File: src/rtl/vec16_pkg.sv
// Shared constants and types for the 16-word result serializer and its
// future input-side counterpart.
package vec16_pkg;
    localparam int WIDTH = 32;
    localparam int N     = 16;
    localparam int IDX_W = $clog2(N);

    typedef enum logic {
        IDLE = 1'b0,
        SEND = 1'b1
    } state_t;

    localparam logic TAG_FLOAT  = 1'b0;
    localparam logic TAG_SIGNED = 1'b1;
endpackage

File: src/rtl/vec16_serializer_if.sv
// Parallel-load / serial valid-ready bus between the result select bank and
// the 32-bit consumer.
interface vec16_serializer_if;
    import vec16_pkg::*;

    logic [N*WIDTH-1:0] in_vec;
    logic               in_sel;
    logic               load;
    logic               load_ready;
    logic               abort;
    logic [WIDTH-1:0]   out_data;
    logic               out_tag;
    logic               out_valid;
    logic               out_ready;
    logic               out_last;
    logic               overrun;
    logic               overrun_clr;

    modport master (
        output in_vec, in_sel, load, abort, out_ready, overrun_clr,
        input  load_ready, out_data, out_tag, out_valid, out_last, overrun
    );

    modport slave (
        input  in_vec, in_sel, load, abort, out_ready, overrun_clr,
        output load_ready, out_data, out_tag, out_valid, out_last, overrun
    );
endinterface

File: src/rtl/vec16_frame_reg.sv
// N x WIDTH capture register: parallel load in one cycle, one word read out
// through an index port.
module vec16_frame_reg #(
    parameter int WIDTH = 32,
    parameter int N     = 16,
    parameter int IDX_W = $clog2(N)
) (
    input  logic               clk,
    input  logic               rst_n,
    input  logic               i_load,
    input  logic [N*WIDTH-1:0] i_vec,
    input  logic [IDX_W-1:0]   i_idx,
    output logic [WIDTH-1:0]   o_word
);
    logic [WIDTH-1:0] r_word [N];

    always_ff @(posedge clk or negedge rst_n) begin
        if (!rst_n) begin
            for (int k = 0; k < N; k++) r_word[k] <= '0;
        end else if (i_load) begin
            for (int k = 0; k < N; k++) r_word[k] <= i_vec[k*WIDTH +: WIDTH];
        end
    end

    assign o_word = r_word[i_idx];
endmodule

File: src/rtl/vec16_serializer.sv
// Captures a 16-word result frame plus its select tag and streams it out one
// word per beat with a last marker; abort flushes, overrun flags dropped loads.
module vec16_serializer #(
    parameter int WIDTH = vec16_pkg::WIDTH,
    parameter int N     = vec16_pkg::N
) (
    input  logic              clk,
    input  logic              rst_n,
    vec16_serializer_if.slave bus
);
    import vec16_pkg::*;

    localparam int               LIDX_W   = $clog2(N);
    localparam logic [LIDX_W-1:0] IDX_LAST = LIDX_W'(N - 1);

    state_t              r_state;
    state_t              w_next;
    logic [LIDX_W-1:0]   r_idx;
    logic                r_tag;
    logic                r_overrun;
    logic                w_capture;
    logic                w_advance;
    logic                w_ovr_set;
    logic [WIDTH-1:0]    w_word;

    vec16_frame_reg #(
        .WIDTH (WIDTH),
        .N     (N),
        .IDX_W (LIDX_W)
    ) u_frame (
        .clk    (clk),
        .rst_n  (rst_n),
        .i_load (w_capture),
        .i_vec  (bus.in_vec),
        .i_idx  (r_idx),
        .o_word (w_word)
    );

    always_ff @(posedge clk or negedge rst_n) begin
        if (!rst_n) r_state <= IDLE;
        else        r_state <= w_next;
    end

    // Abort outranks everything: it cancels the pending beat, a capture and an overrun.
    always_comb begin
        w_next    = r_state;
        w_capture = 1'b0;
        w_advance = 1'b0;
        w_ovr_set = 1'b0;
        case (r_state)
            IDLE: begin
                if (bus.load && !bus.abort) begin
                    w_capture = 1'b1;
                    w_next    = SEND;
                end
            end
            SEND: begin
                if (bus.abort) begin
                    w_next = IDLE;
                end else begin
                    w_ovr_set = bus.load;
                    if (bus.out_ready) begin
                        w_advance = 1'b1;
                        if (r_idx == IDX_LAST) w_next = IDLE;
                    end
                end
            end
            default: w_next = IDLE;
        endcase
    end

    always_ff @(posedge clk or negedge rst_n) begin
        if (!rst_n) begin
            r_idx <= '0;
        end else if (w_capture || bus.abort) begin
            r_idx <= '0;
        end else if (w_advance) begin
            r_idx <= (r_idx == IDX_LAST) ? '0 : r_idx + LIDX_W'(1);
        end
    end

    always_ff @(posedge clk or negedge rst_n) begin
        if (!rst_n)         r_tag <= TAG_FLOAT;
        else if (w_capture) r_tag <= bus.in_sel;
    end

    // Set beats clear when both land in the same cycle.
    always_ff @(posedge clk or negedge rst_n) begin
        if (!rst_n)               r_overrun <= 1'b0;
        else if (w_ovr_set)       r_overrun <= 1'b1;
        else if (bus.overrun_clr) r_overrun <= 1'b0;
    end

    assign bus.out_valid  = (r_state == SEND);
    assign bus.load_ready = (r_state == IDLE);
    assign bus.out_last   = (r_state == SEND) && (r_idx == IDX_LAST);
    assign bus.out_data   = w_word;
    assign bus.out_tag    = r_tag;
    assign bus.overrun    = r_overrun;
endmodule

File: src/flat_wrapper.sv
// flat-port wrapper written by rule: the top's interface ports become plain ports
module vec16_serializer_flat import vec16_pkg::*;
#(
    parameter int WIDTH = vec16_pkg::WIDTH,
    parameter int N     = vec16_pkg::N
)
  (clk, rst_n, bus_in_vec, bus_in_sel, bus_load, bus_abort, bus_out_ready, bus_overrun_clr, bus_load_ready, bus_out_data, bus_out_tag, bus_out_valid, bus_out_last, bus_overrun);
  vec16_serializer_if bus_i ();
  input  logic clk;
  input  logic rst_n;
  input wire logic [$bits(bus_i.in_vec)-1:0] bus_in_vec;
  input wire logic [$bits(bus_i.in_sel)-1:0] bus_in_sel;
  input wire logic [$bits(bus_i.load)-1:0] bus_load;
  input wire logic [$bits(bus_i.abort)-1:0] bus_abort;
  input wire logic [$bits(bus_i.out_ready)-1:0] bus_out_ready;
  input wire logic [$bits(bus_i.overrun_clr)-1:0] bus_overrun_clr;
  output wire logic [$bits(bus_i.load_ready)-1:0] bus_load_ready;
  output wire logic [$bits(bus_i.out_data)-1:0] bus_out_data;
  output wire logic [$bits(bus_i.out_tag)-1:0] bus_out_tag;
  output wire logic [$bits(bus_i.out_valid)-1:0] bus_out_valid;
  output wire logic [$bits(bus_i.out_last)-1:0] bus_out_last;
  output wire logic [$bits(bus_i.overrun)-1:0] bus_overrun;
  assign bus_i.in_vec = bus_in_vec;
  assign bus_i.in_sel = bus_in_sel;
  assign bus_i.load = bus_load;
  assign bus_i.abort = bus_abort;
  assign bus_i.out_ready = bus_out_ready;
  assign bus_i.overrun_clr = bus_overrun_clr;
  assign bus_load_ready = bus_i.load_ready;
  assign bus_out_data = bus_i.out_data;
  assign bus_out_tag = bus_i.out_tag;
  assign bus_out_valid = bus_i.out_valid;
  assign bus_out_last = bus_i.out_last;
  assign bus_overrun = bus_i.overrun;
  vec16_serializer #(.WIDTH(WIDTH), .N(N)) u_core (.clk(clk), .rst_n(rst_n), .bus(bus_i));
endmodule
File: config.mk
export PLATFORM = asap7
export DESIGN_NAME = vec16_serializer_flat
export DESIGN_NICKNAME = d
export VERILOG_FILES = /design/src/rtl/vec16_pkg.sv /design/src/rtl/vec16_serializer_if.sv /design/src/rtl/vec16_frame_reg.sv /design/src/rtl/vec16_serializer.sv /design/src/flat_wrapper.sv
export SDC_FILE = /design/constraint.sdc
export NUM_CORES = 1
export LEC_CHECK = 0
export ABC_AREA = 1
export CAP_MARGIN = 20
export CORE_MARGIN = 3
export CORE_UTILIZATION = 44
export CORNER = TC
export DETAILED_ROUTE_END_ITERATION = 16
export DONT_BUFFER_PORTS = 1
export GPL_TIMING_DRIVEN = 0
export HOLD_SLACK_MARGIN = 10.0
export PLACE_DENSITY_LB_ADDON = 0.08
export SLEW_MARGIN = 20
export SYNTH_ARGS = -nofsm -noshare
export SYNTH_HDL_FRONTEND = slang
export SYNTH_HIERARCHICAL = 1
export SYNTH_MINIMUM_KEEP_SIZE = 0
export SYNTH_SLANG_ARGS = --single-unit
File: constraint.sdc
# times in ps, capacitances in fF
create_clock -name clk -period 705 [get_ports clk]
set_input_delay 105.75 -clock clk [delete_from_list [all_inputs] [get_ports clk]]
set_output_delay 105.75 -clock clk [all_outputs]
set_load 2 [all_outputs]
==> impl_metrics.csv, run 1 <==
group,metric,value,unit
run_status,status,"finished clean",
timing,worst_slew_pin_slew,238,ps
route,drtPass1Iterations,4,
route,drtIter0Drc,725,
route,drtAntennaViolNets,0,
final_layout,diodes,0,
timing,max_freq,1780,MHz
placement,io_buffers,0,
setup_path,cp-startpoint,"u_core/r_idx[0]",
setup_path,startpoint_type,"register",
final_layout,syn_to_final_growth,22.3,%
yosys,async_flop_share,100,%
global_route,grt_max_degree,147,
hold_path,hold_path.class,"in -> reg",
clocking,ctsRootBufferMaster,"BUFx8",
setup_path,cp_top_family,"buffers and inverters",
floorplan,core_area,911,um2
placement,hpwl,12.6,mm
timing,tns,0,ps
timing,hold_viol,0,
timing,grt_setup_unrepaired,"no",
clocking,path_clk_slew,18,ps
route,wl,15.7,mm
route,wl_per_cell,3.74,um
timing,clock_skew,14.2,ps
setup_path,crit_fanout,10,
timing,slew_violations,0,
clocking,clock_path_buffers,3,
timing,finalSetupViolCount,0,
hold_path,worstHoldStart,"bus_in_vec[431]",
final_layout,nets,4427,
clocking,cts_tree,"built",
final_layout,final_util,54.7,%
route,vias,33200,
floorplan,dieArea,0.00133,mm2
floorplan,rows,111,
power,power_density,5100,mW/mm2
placement,gp_congestion,0.653,
setup_path,cp_common_cell,"NAND2x1",
setup_path,worst_path_largest_cell_delay,76,ps
floorplan,die_height,36.4,um
power,ir_drop,3.03,mV
global_route,grt_pass1_wl,21.0,mm
setup_path,crit_buf_inv,4,
clocking,ctsHtreeMaxLevel,1,
setup_path,cp_cell_sequence,"INVx1, BUFx6f, BUFx6f, BUFx3, NAND2x1, AOI21x1, AOI21x1, NAND2x1, NAND2x1",
clocking,cts_made_buffers,31,
yosys,ys_ff_latch,519,
setup_path,critPathKind,"reg -> out",
clocking,insertion_delay,106,ps
yosys,ys_types,28,
floorplan,initial_core_util,44.7,%
setup_path,crit_path_end_kind,"output pin",
route,viasPerCell,7.88,
clocking,cts.sinks,519,
timing,period_share,79.7,%
power,p_leak,340,nW
timing,setup_slack,143,ps
yosys,ys_warn_count,34,
setup_path,r2r_start,"u_core/bus.out_valid",
yosys,ys_seq_area_share,48.3,%
route,drcViolationCount,0,
global_route,grt.overflow.total,0,
placement,pre_cts_slack,257,ps
setup_path,required,599,ps
final_layout,drive_gt1_share,24.6,%
yosys,synth-main-ff-cell,"DFFASRHQNx1",
setup_path,cp.arrival,456,ps
setup_path,reg2reg_slack,310,ps
flow_run,cap_viol_max_count,0,
global_route,grt_usage,13.7,%
yosys,synth_cells,2749,
global_route,grt_pass1_vias,28900,
setup_path,crit_slowest_cell,"DFFASRHQNx1",
timing,period_minus_slack,562,ps
floorplan,die_w,36.4,um
yosys,synth_area,407,um2
floorplan,ios,556,
yosys,avgSynthCellArea,0.148,um2
timing,timing.slew.headroom,25.6,%
## synthesized netlist by cell type, types with 17 or more instances
cell | instances | area [um2]
OAI21x1 | 133 | 15.5
INVx1 | 54 | 2.36
NOR2x1 | 582 | 50.9
AND2x2 | 53 | 4.64
AO21x1 | 565 | 49.4
NAND2x2 | 17 | 2.48
NAND2x1 | 224 | 19.6
BUFx3 | 30 | 2.62
BUFx6f | 19 | 2.77
BUFx2 | 131 | 9.55
DFFASRHQNx1 | 519 | 197
AOI21x1 | 364 | 42.5
## cells by family (layout without fill, tap and decap cells)
| group | after synthesis | count (layout) | synth area share (%) |
|---|---|---|---|
| DFF | 519 | 519 | 48.3 |
| AOI/OAI and AO/OA | 1065 | 1065 | 26.5 |
| and+or+nand+nor | 881 | 881 | 19.2 |
| other | 2 | 519 | 0.0215 |
| buffers and inverters | 282 | 948 | 6.00 |
## state kept, by name (all words and copies together) (netlist names)
name,flops
u_core/bus.out_tag,1
u_core/r_idx,4
u_core/bus.out_valid,1
u_core/u_frame/r_word,512
u_core/bus.overrun,1
## power by group
part | switching [mW] | total (mW) | internal [mW] | leakage, nW
registers | 0.164 | 1.12 | 0.953 | 88.6
clock network | 0.330 | 0.691 | 0.360 | 19.6
logic | 0.382 | 0.732 | 0.350 | 232
## metrics by stage
stage | hold slack [ps] | std cells | power (mW) | area [um2]
5_1_grt | 10.0 | 4210 | 2.61 | 498
3_3_place_gp | 56.8 | 3544 | 1.75 | 438
3_5_place_dp | 58.2 | 3548 | 1.78 | 440
4_1_cts | 10.0 | 4161 | 2.53 | 494
2_1_floorplan | 54.8 | 3266 | 1.65 | 430
6_report | 16.8 | 4210 | 2.54 | 498
## cells in the final DEF (no fill, tap or decap)
cell type	instances
AND2x2	53
AND3x2	2
AO21x1	565
AO32x1	1
AOI211x1	1
AOI21x1	364
BUFx10	7
BUFx12f	13
BUFx16f	28
BUFx2	736
BUFx24	7
BUFx3	30
BUFx4	7
BUFx4f	12
BUFx5	9
BUFx6f	19
BUFx8	7
CKINVDCx5p33	2
DFFASRHQNx1	519
INVx1	54
INVx2	3
INVx3	9
INVx4	1
INVx5	2
INVx8	2
NAND2x1	224
NAND2x2	17
NAND3x1	1
NOR2x1	582
NOR2x2	1
NOR3x1	1
OA21x2	1
OAI21x1	133
TIEHIx1	519
## cell type report
type,instances,area [um2]
Inverter,61,2.93
Timing Repair Buffer,609,46.9
Clock buffer,45,11.9
Tie cell,519,22.7
Buffer,221,21.5
Clock inverter,12,1.49
Tap cell,278,8.11
Fill cell,4794,413
Multi-Input combinational cell,1946,186
Sequential cell,519,197
## worst reg2reg max path, stage by stage, from the launching register on
cell         delay, ps
DFFASRHQNx1         79
BUFx12f             30
AND3x2              30
BUFx6f              18
BUFx3               30
BUFx2               53
BUFx3               40
BUFx2               49
AO21x1              26
BUFx2               18
## layer usage
metal	vias to the layer above	part of all wire, %	GRT usage, %	wire length (um)
M6	4	0.0064	0	1
M7	-	0.10	0.113	16
M3	3046	43	24.9	6750
M5	10	7.9	6.24	1240
M4	455	16	6.12	2470
M2	18800	33	30.3	5270
M1	10900	-	-	-
## what timing repair did
item | 4_1_cts | 5_1_grt
setup buffers | 0 | 0
resized for setup | 0 | 0
hold buffers | 556 | 46
endpoints found under the setup margin | 0 | 0
endpoints found under the hold margin | 594 | 46
## worst paths after layout
check / end / cells after the start
max in group asynchronous: u_core/u_frame/r_word[504] / 4
max reg2reg: u_core/u_frame/r_word[484] / 9
min: u_core/u_frame/r_word[79] / 2
max: bus_out_data[5] / 9
min in group asynchronous: u_core/u_frame/r_word[78] / 2
min reg2reg: u_core/bus.out_tag / 1
(Power assumes the default switching activity.)
==> run 2, diff against run 1 <==
- clock period: 705 -> 580 ps (I/O delays scaled with it)
==> run 2 against run 1 <==
Compared with the run above:
- sequential cell count unchanged
- global-route usage increased by 0.21 points
- clock skew grew 0.49 ps
- critical endpoint is now bus_out_data[10]
- via count up 7.2%
- final cell count is 13% higher
- routed wire length is 3.3% higher
- sequential share of layout area is 2.9 points lower
- sequential power is 21% higher
- die area is the same
- critical path type unchanged
- final area rose by 8.1%
==> impl_metrics.csv, run 2 (synthesis gave the netlist of run 1 again) <==
group,metric,value,unit
run_status,status,"finished clean",
setup_path,crit_path_end_kind,"output pin",
power,internal_power,2.18,mW
clocking,ctsHtreeMaxLevel,1,
clocking,cts.sinks,519,
timing,worst_slew_pin_slew,244,ps
power,seqPwrFrac,41.1,%
setup_path,cp_cell_sequence,"INVx1, BUFx6f, BUFx6f, BUFx3, NAND2x1, AOI21x1, AOI21x1, NAND2x1, NAND2x1",
route,top_layer,"M7",
setup_path,r2r_start,"u_core/bus.out_valid",
setup_path,critPathKind,"reg -> out",
hold_path,worstHoldStart,"bus_in_vec[404]",
route,drcViolationCount,0,
global_route,grt_pass1_wl,21.4,mm
floorplan,initial_core_util,44.7,%
floorplan,die_height,36.4,um
timing,timing.slew.headroom,23.6,%
final_layout,final_cell_mix,"1287 x BUFx2, 582 x NOR2x1, 565 x AO21x1",
timing,grt_setup_unrepaired,"no",
placement,dp.cells,3548,
timing,slew_violations,0,
setup_path,cp.arrival,458,ps
timing,tns,0,ps
setup_path,required,493,ps
route,drtIter0Drc,785,
setup_path,cp-startpoint,"u_core/r_idx[0]",
route,wl_per_cell,3.41,um
floorplan,rows,111,
timing,period_share,94.0,%
setup_path,crit_buf_inv,4,
global_route,grt.overflow.total,0,
power,power_density,6150,mW/mm2
setup_path,crit_slowest_cell,"DFFASRHQNx1",
route,wl_m2,5.18,mm
final_layout,multi_input_area,186,um2
power,p_leak,380,nW
floorplan,die_w,36.4,um
final_layout,nets,4978,
setup_path,crit_fanout,10,
route,route.m3.wl,7.13,mm
timing,max_freq,1830,MHz
route,dr_wl_m4,2.69,mm
setup_path,worst_path_largest_cell_delay,76,ps
route,drtAntennaViolNets,0,
route,vias,35600,
timing,finalSetupViolCount,0,
final_layout,seq_area,197,um2
route,drtPass1Iterations,4,
clocking,clock_path_buffers,3,
setup_path,startpoint_type,"register",
power,clkPwrFrac,25.4,%
clocking,cts_made_buffers,31,
final_layout,reg.largest.list,"u_core/u_frame/r_word x512, u_core/r_idx x4",
final_layout,drive_gt1_share,33.9,%
flow_run,cap_viol_max_count,0,
placement,gp_congestion,0.653,
placement,io_buffers,0,
route,wl,16.3,mm
floorplan,ios,556,
power,swShare,34.0,%
floorplan,dieArea,0.00133,mm2
timing,clock_skew,14.6,ps
final_layout,syn_to_final_growth,32.2,%
global_route,grt_usage,13.9,%
floorplan,core_area,911,um2
clocking,insertion_delay,106,ps
final_layout,fin_cells,4761,
final_layout,largest_register_ffs,512,
final_layout,layout_commonest_cell,"BUFx2",
timing,hold_viol,0,
final_layout,diodes,0,
setup_path,cp_top_family,"buffers and inverters",
clocking,cts_tree,"built",
final_layout,n_fill_cell,4918,
power,combPwrFrac,33.5,%
power,ir_drop,3.73,mV
hold_path,hold_path.class,"in -> reg",
power,switchingPower,1.12,mW
clocking,ctsRootBufferMaster,"BUFx8",
setup_path,cp_common_cell,"NAND2x1",
timing,period_minus_slack,545,ps
route,viasPerCell,7.47,
global_route,grt_max_degree,147,
final_layout,regMostFlops,"u_core/u_frame/r_word",
placement,hpwl,12.6,mm
clocking,path_clk_slew,20,ps
global_route,grt_pass1_vias,29600,
run 2: cell types whose count changed in the layout (fill, tap and decap cells not counted), sizes merged:
cell,previous run,this run
BUF,875,1426
run 2: worst paths after layout:
check	endpoint	slack [ps]	cells past startpoint
setup / recovery	bus_out_data[10]	35	9
hold / removal	u_core/u_frame/r_word[116]	15	3
setup reg to reg	u_core/u_frame/r_word[260]	168	9
hold reg to reg	u_core/bus.out_tag	75	2
max in group asynchronous	u_core/u_frame/r_word[290]	312	5
min in group asynchronous	u_core/u_frame/r_word[111]	22	3
run 2: what timing repair did:
item	in CTS	in global routing
hold buffers	723	430
resized for setup	0	0
setup buffers	0	0
endpoints found under the hold margin	651	353
run 2: final cells by class:
cell class / instances / area share, %
Buffer: 221 / 4.00
Clock buffer: 45 / 2.20
Clock inverter: 12 / 0.276
Inverter: 61 / 0.544
Multi-Input combinational cell: 1946 / 34.6
Sequential cell: 519 / 36.5
Tap cell: 278 / 1.51
Tie cell: 519 / 4.22
Timing Repair Buffer: 1160 / 16.2
run 2: power groups by stage:
stage | registers [mW] | clock network [mW] | logic, mW
after global placement | 1.38 | 0 | 0.754
after floorplan | 1.34 | 0 | 0.658
after CTS | 1.36 | 0.839 | 0.987
after global routing | 1.37 | 0.870 | 1.16
after detailed placement | 1.37 | 0 | 0.784
final | 1.36 | 0.842 | 1.11
run 2: tightest hold or removal path, delay by kind of cell:
kind | cells | cell delay [ps]
buffers and inverters | 2 | 33
AOI/OAI and AO/OA | 1 | 19
run 2: through the flow:
| stage | setup WS (ps) | area [um2] | hold WS, ps | utilization (%) | power (mW) |
|---|---|---|---|---|---|
| 3_5_place_dp | 151 | 440 | 58.2 | 48.3 | 2.16 |
| 3_3_place_gp | 153 | 438 | 56.8 | 48.1 | 2.13 |
| 2_1_floorplan | 240 | 430 | 54.8 | - | 2.00 |
| 6_report | 34.5 | 539 | 14.8 | 59.1 | 3.31 |
| 5_1_grt | 18.1 | 539 | 9.51 | 59.1 | 3.39 |
| 4_1_cts | 30.8 | 506 | -21.7 | 55.5 | 3.18 |
run 2: routing by layer:
metal  track usage (%)  vias to the layer above
M4                7.23                      489
M1                   -                    12000
M3                24.8                     3337
M5                7.28                       14
M6                   0                        4
M2                29.6                    19800
M7                   0                        -
==> run 3, diff against run 2 <==
- CTS_BUF_LIST: unset -> BUFx4_ASAP7_75t_R BUFx8_ASAP7_75t_R
==> run 3 against run 2 <==
Compared with the run above:
- fmax is 1.8% higher
- global-route usage grew 0.20 points
- critical path type unchanged
- non-clock buffer count down 147
- largest cell class unchanged
==> impl_metrics.csv, run 3 (synthesis gave the netlist of run 1 again) <==
group,metric,value,unit
floorplan,dieArea,0.00133,mm2
clocking,cts_made_buffers,68,
timing,whs,15.5,ps
power,p_leak,373,nW
route,wl,16.2,mm
route,wl_per_cell,3.47,um
clocking,path_clk_slew,17,ps
setup_path,reg2reg_slack,172,ps
timing,slew_violations,0,
placement,place_area,440,um2
setup_path,crit_fanout,10,
global_route,grt_pass1_vias,30000,
timing,max_freq,1870,MHz
final_layout,drive_gt1_share,32.5,%
clocking,ctsRootBufferMaster,"BUFx8",
setup_path,startpoint_type,"register",
floorplan,die_w,36.4,um
global_route,grt.overflow.total,0,
timing,worst_slew_pin_slew,267,ps
timing,clock_skew,6.63,ps
setup_path,reg2reg_to,"u_core/u_frame/r_word[238]",
setup_path,reg2reg_depth,9,
final_layout,largest_register_ffs,512,
hold_path,hold_path.class,"in -> async",
placement,io_buffers,0,
route,drtIter0Drc,814,
timing,timing.slew.headroom,16.6,%
placement,hpwl,12.6,mm
setup_path,required,493,ps
clocking,cts_tree,"built",
route,drtPass1Iterations,4,
floorplan,die_height,36.4,um
floorplan,initial_core_util,44.7,%
final_layout,regMostFlops,"u_core/u_frame/r_word",
route,drcViolationCount,0,
power,power_density,6400,mW/mm2
clocking,ctsHtreeMaxLevel,3,
final_layout,final_cell_mix,"1137 x BUFx2, 582 x NOR2x1, 565 x AO21x1",
setup_path,crit_path_end_kind,"output pin",
final_layout,nets,4868,
route,dr_wl_m4,2.65,mm
final_layout,stdcell_area,532,um2
setup_path,r2r_start,"u_core/bus.out_valid",
clocking,cts_resized,0,
placement,dp.cells,3548,
floorplan,ios,556,
clocking,cts_hold_buf,734,
power,ir_drop,2.38,mV
floorplan,rows,111,
timing,period_share,92.4,%
setup_path,cp.arrival,449,ps
flow_run,cap_viol_max_count,0,
timing,period_minus_slack,536,ps
final_layout,syn_to_final_growth,30.6,%
timing,finalSetupViolCount,0,
final_layout,layout_commonest_cell,"BUFx2",
timing,grt_setup_unrepaired,"no",
final_layout,fin_cells,4670,
clocking,insertion_delay,93,ps
clocking,clock_path_buffers,3,
route,vias,35300,
route,wl_m2,5.21,mm
timing,hold_viol,0,
final_layout,diodes,0,
run_status,status,"finished clean",
clocking,cts.sinks,519,
route,drtAntennaViolNets,0,
placement,gp_congestion,0.653,
floorplan,core_area,911,um2
global_route,grt_max_degree,147,
route,route.m3.wl,7.05,mm
timing,tns,0,ps
global_route,grt_usage,14.1,%
final_layout,reg.largest.list,"u_core/u_frame/r_word x512, u_core/r_idx x4",
setup_path,critPathKind,"reg -> out",
global_route,grt_pass1_wl,21.5,mm
clocking,cts_setup_buffers,0,
route,viasPerCell,7.55,
run 3: cell types whose count changed in the layout (fill, tap and decap cells not counted), sizes merged:
cell	previous run	this run
CKINVDC	2	0
BUF	1426	1341
INV	71	67
run 3: power by group:
group	internal [mW]	total (mW)	switching, mW	leakage (nW)
sequential	1.16	1.36	0.199	88.6
clock	0.562	0.961	0.399	23.3
combinational	0.568	1.08	0.514	262
run 3: layout make-up:
type	instances	area, um2
plain buffers	221	21.5
clock buffers	107	17.1
clock inverters	6	0.365
fillers	4983	379
inverters	61	2.93
multi-input cells	1946	186
flip-flops and latches	519	197
well taps	278	8.11
tie cells	519	22.7
repair buffers	1013	76.4
run 3: worst max-delay path by stage:
stage	startpoint	endpoint	slack (ps)
3_3_place_gp	u_core/r_idx[0]	bus_out_data[7]	153
5_1_grt	u_core/r_idx[0]	bus_out_data[6]	27
6_report	u_core/r_idx[0]	bus_out_data[7]	44
2_1_floorplan	u_core/r_idx[0]	bus_out_data[12]	240
4_1_cts	u_core/r_idx[0]	bus_out_data[7]	42
3_5_place_dp	u_core/r_idx[0]	bus_out_data[7]	151
run 3: stage by stage:
stage / utilization [%] / total power, mW / worst slack (ps)
after floorplan: - / 2.00 / 240
after global placement: 48.1 / 2.13 / 153
after detailed placement: 48.3 / 2.16 / 151
after CTS: 56.1 / 3.31 / 42.0
after global routing: 58.4 / 3.50 / 27.3
final: 58.4 / 3.40 / 44.4
run 3: layer usage:
layer  vias up  GRT usage (%)  share of wire, %
M1       11800              -                 -
M2       19800           29.7                32
M3        3190           25.2                43
M4         512           7.79                16
M5          14           7.20               8.0
M6           4              0             0.018
M7           -              0             0.031
run 3: worst max-delay path: stages (launching register included):
cell and delay, ps:
DFFASRHQNx1 78, INVx1 40, BUFx6f 31, INVx5 11
BUFx12f 21, BUFx4f 33, NAND2x1 20, AOI21x1 14
AOI21x1 26, NAND2x1 31, NAND2x1 30
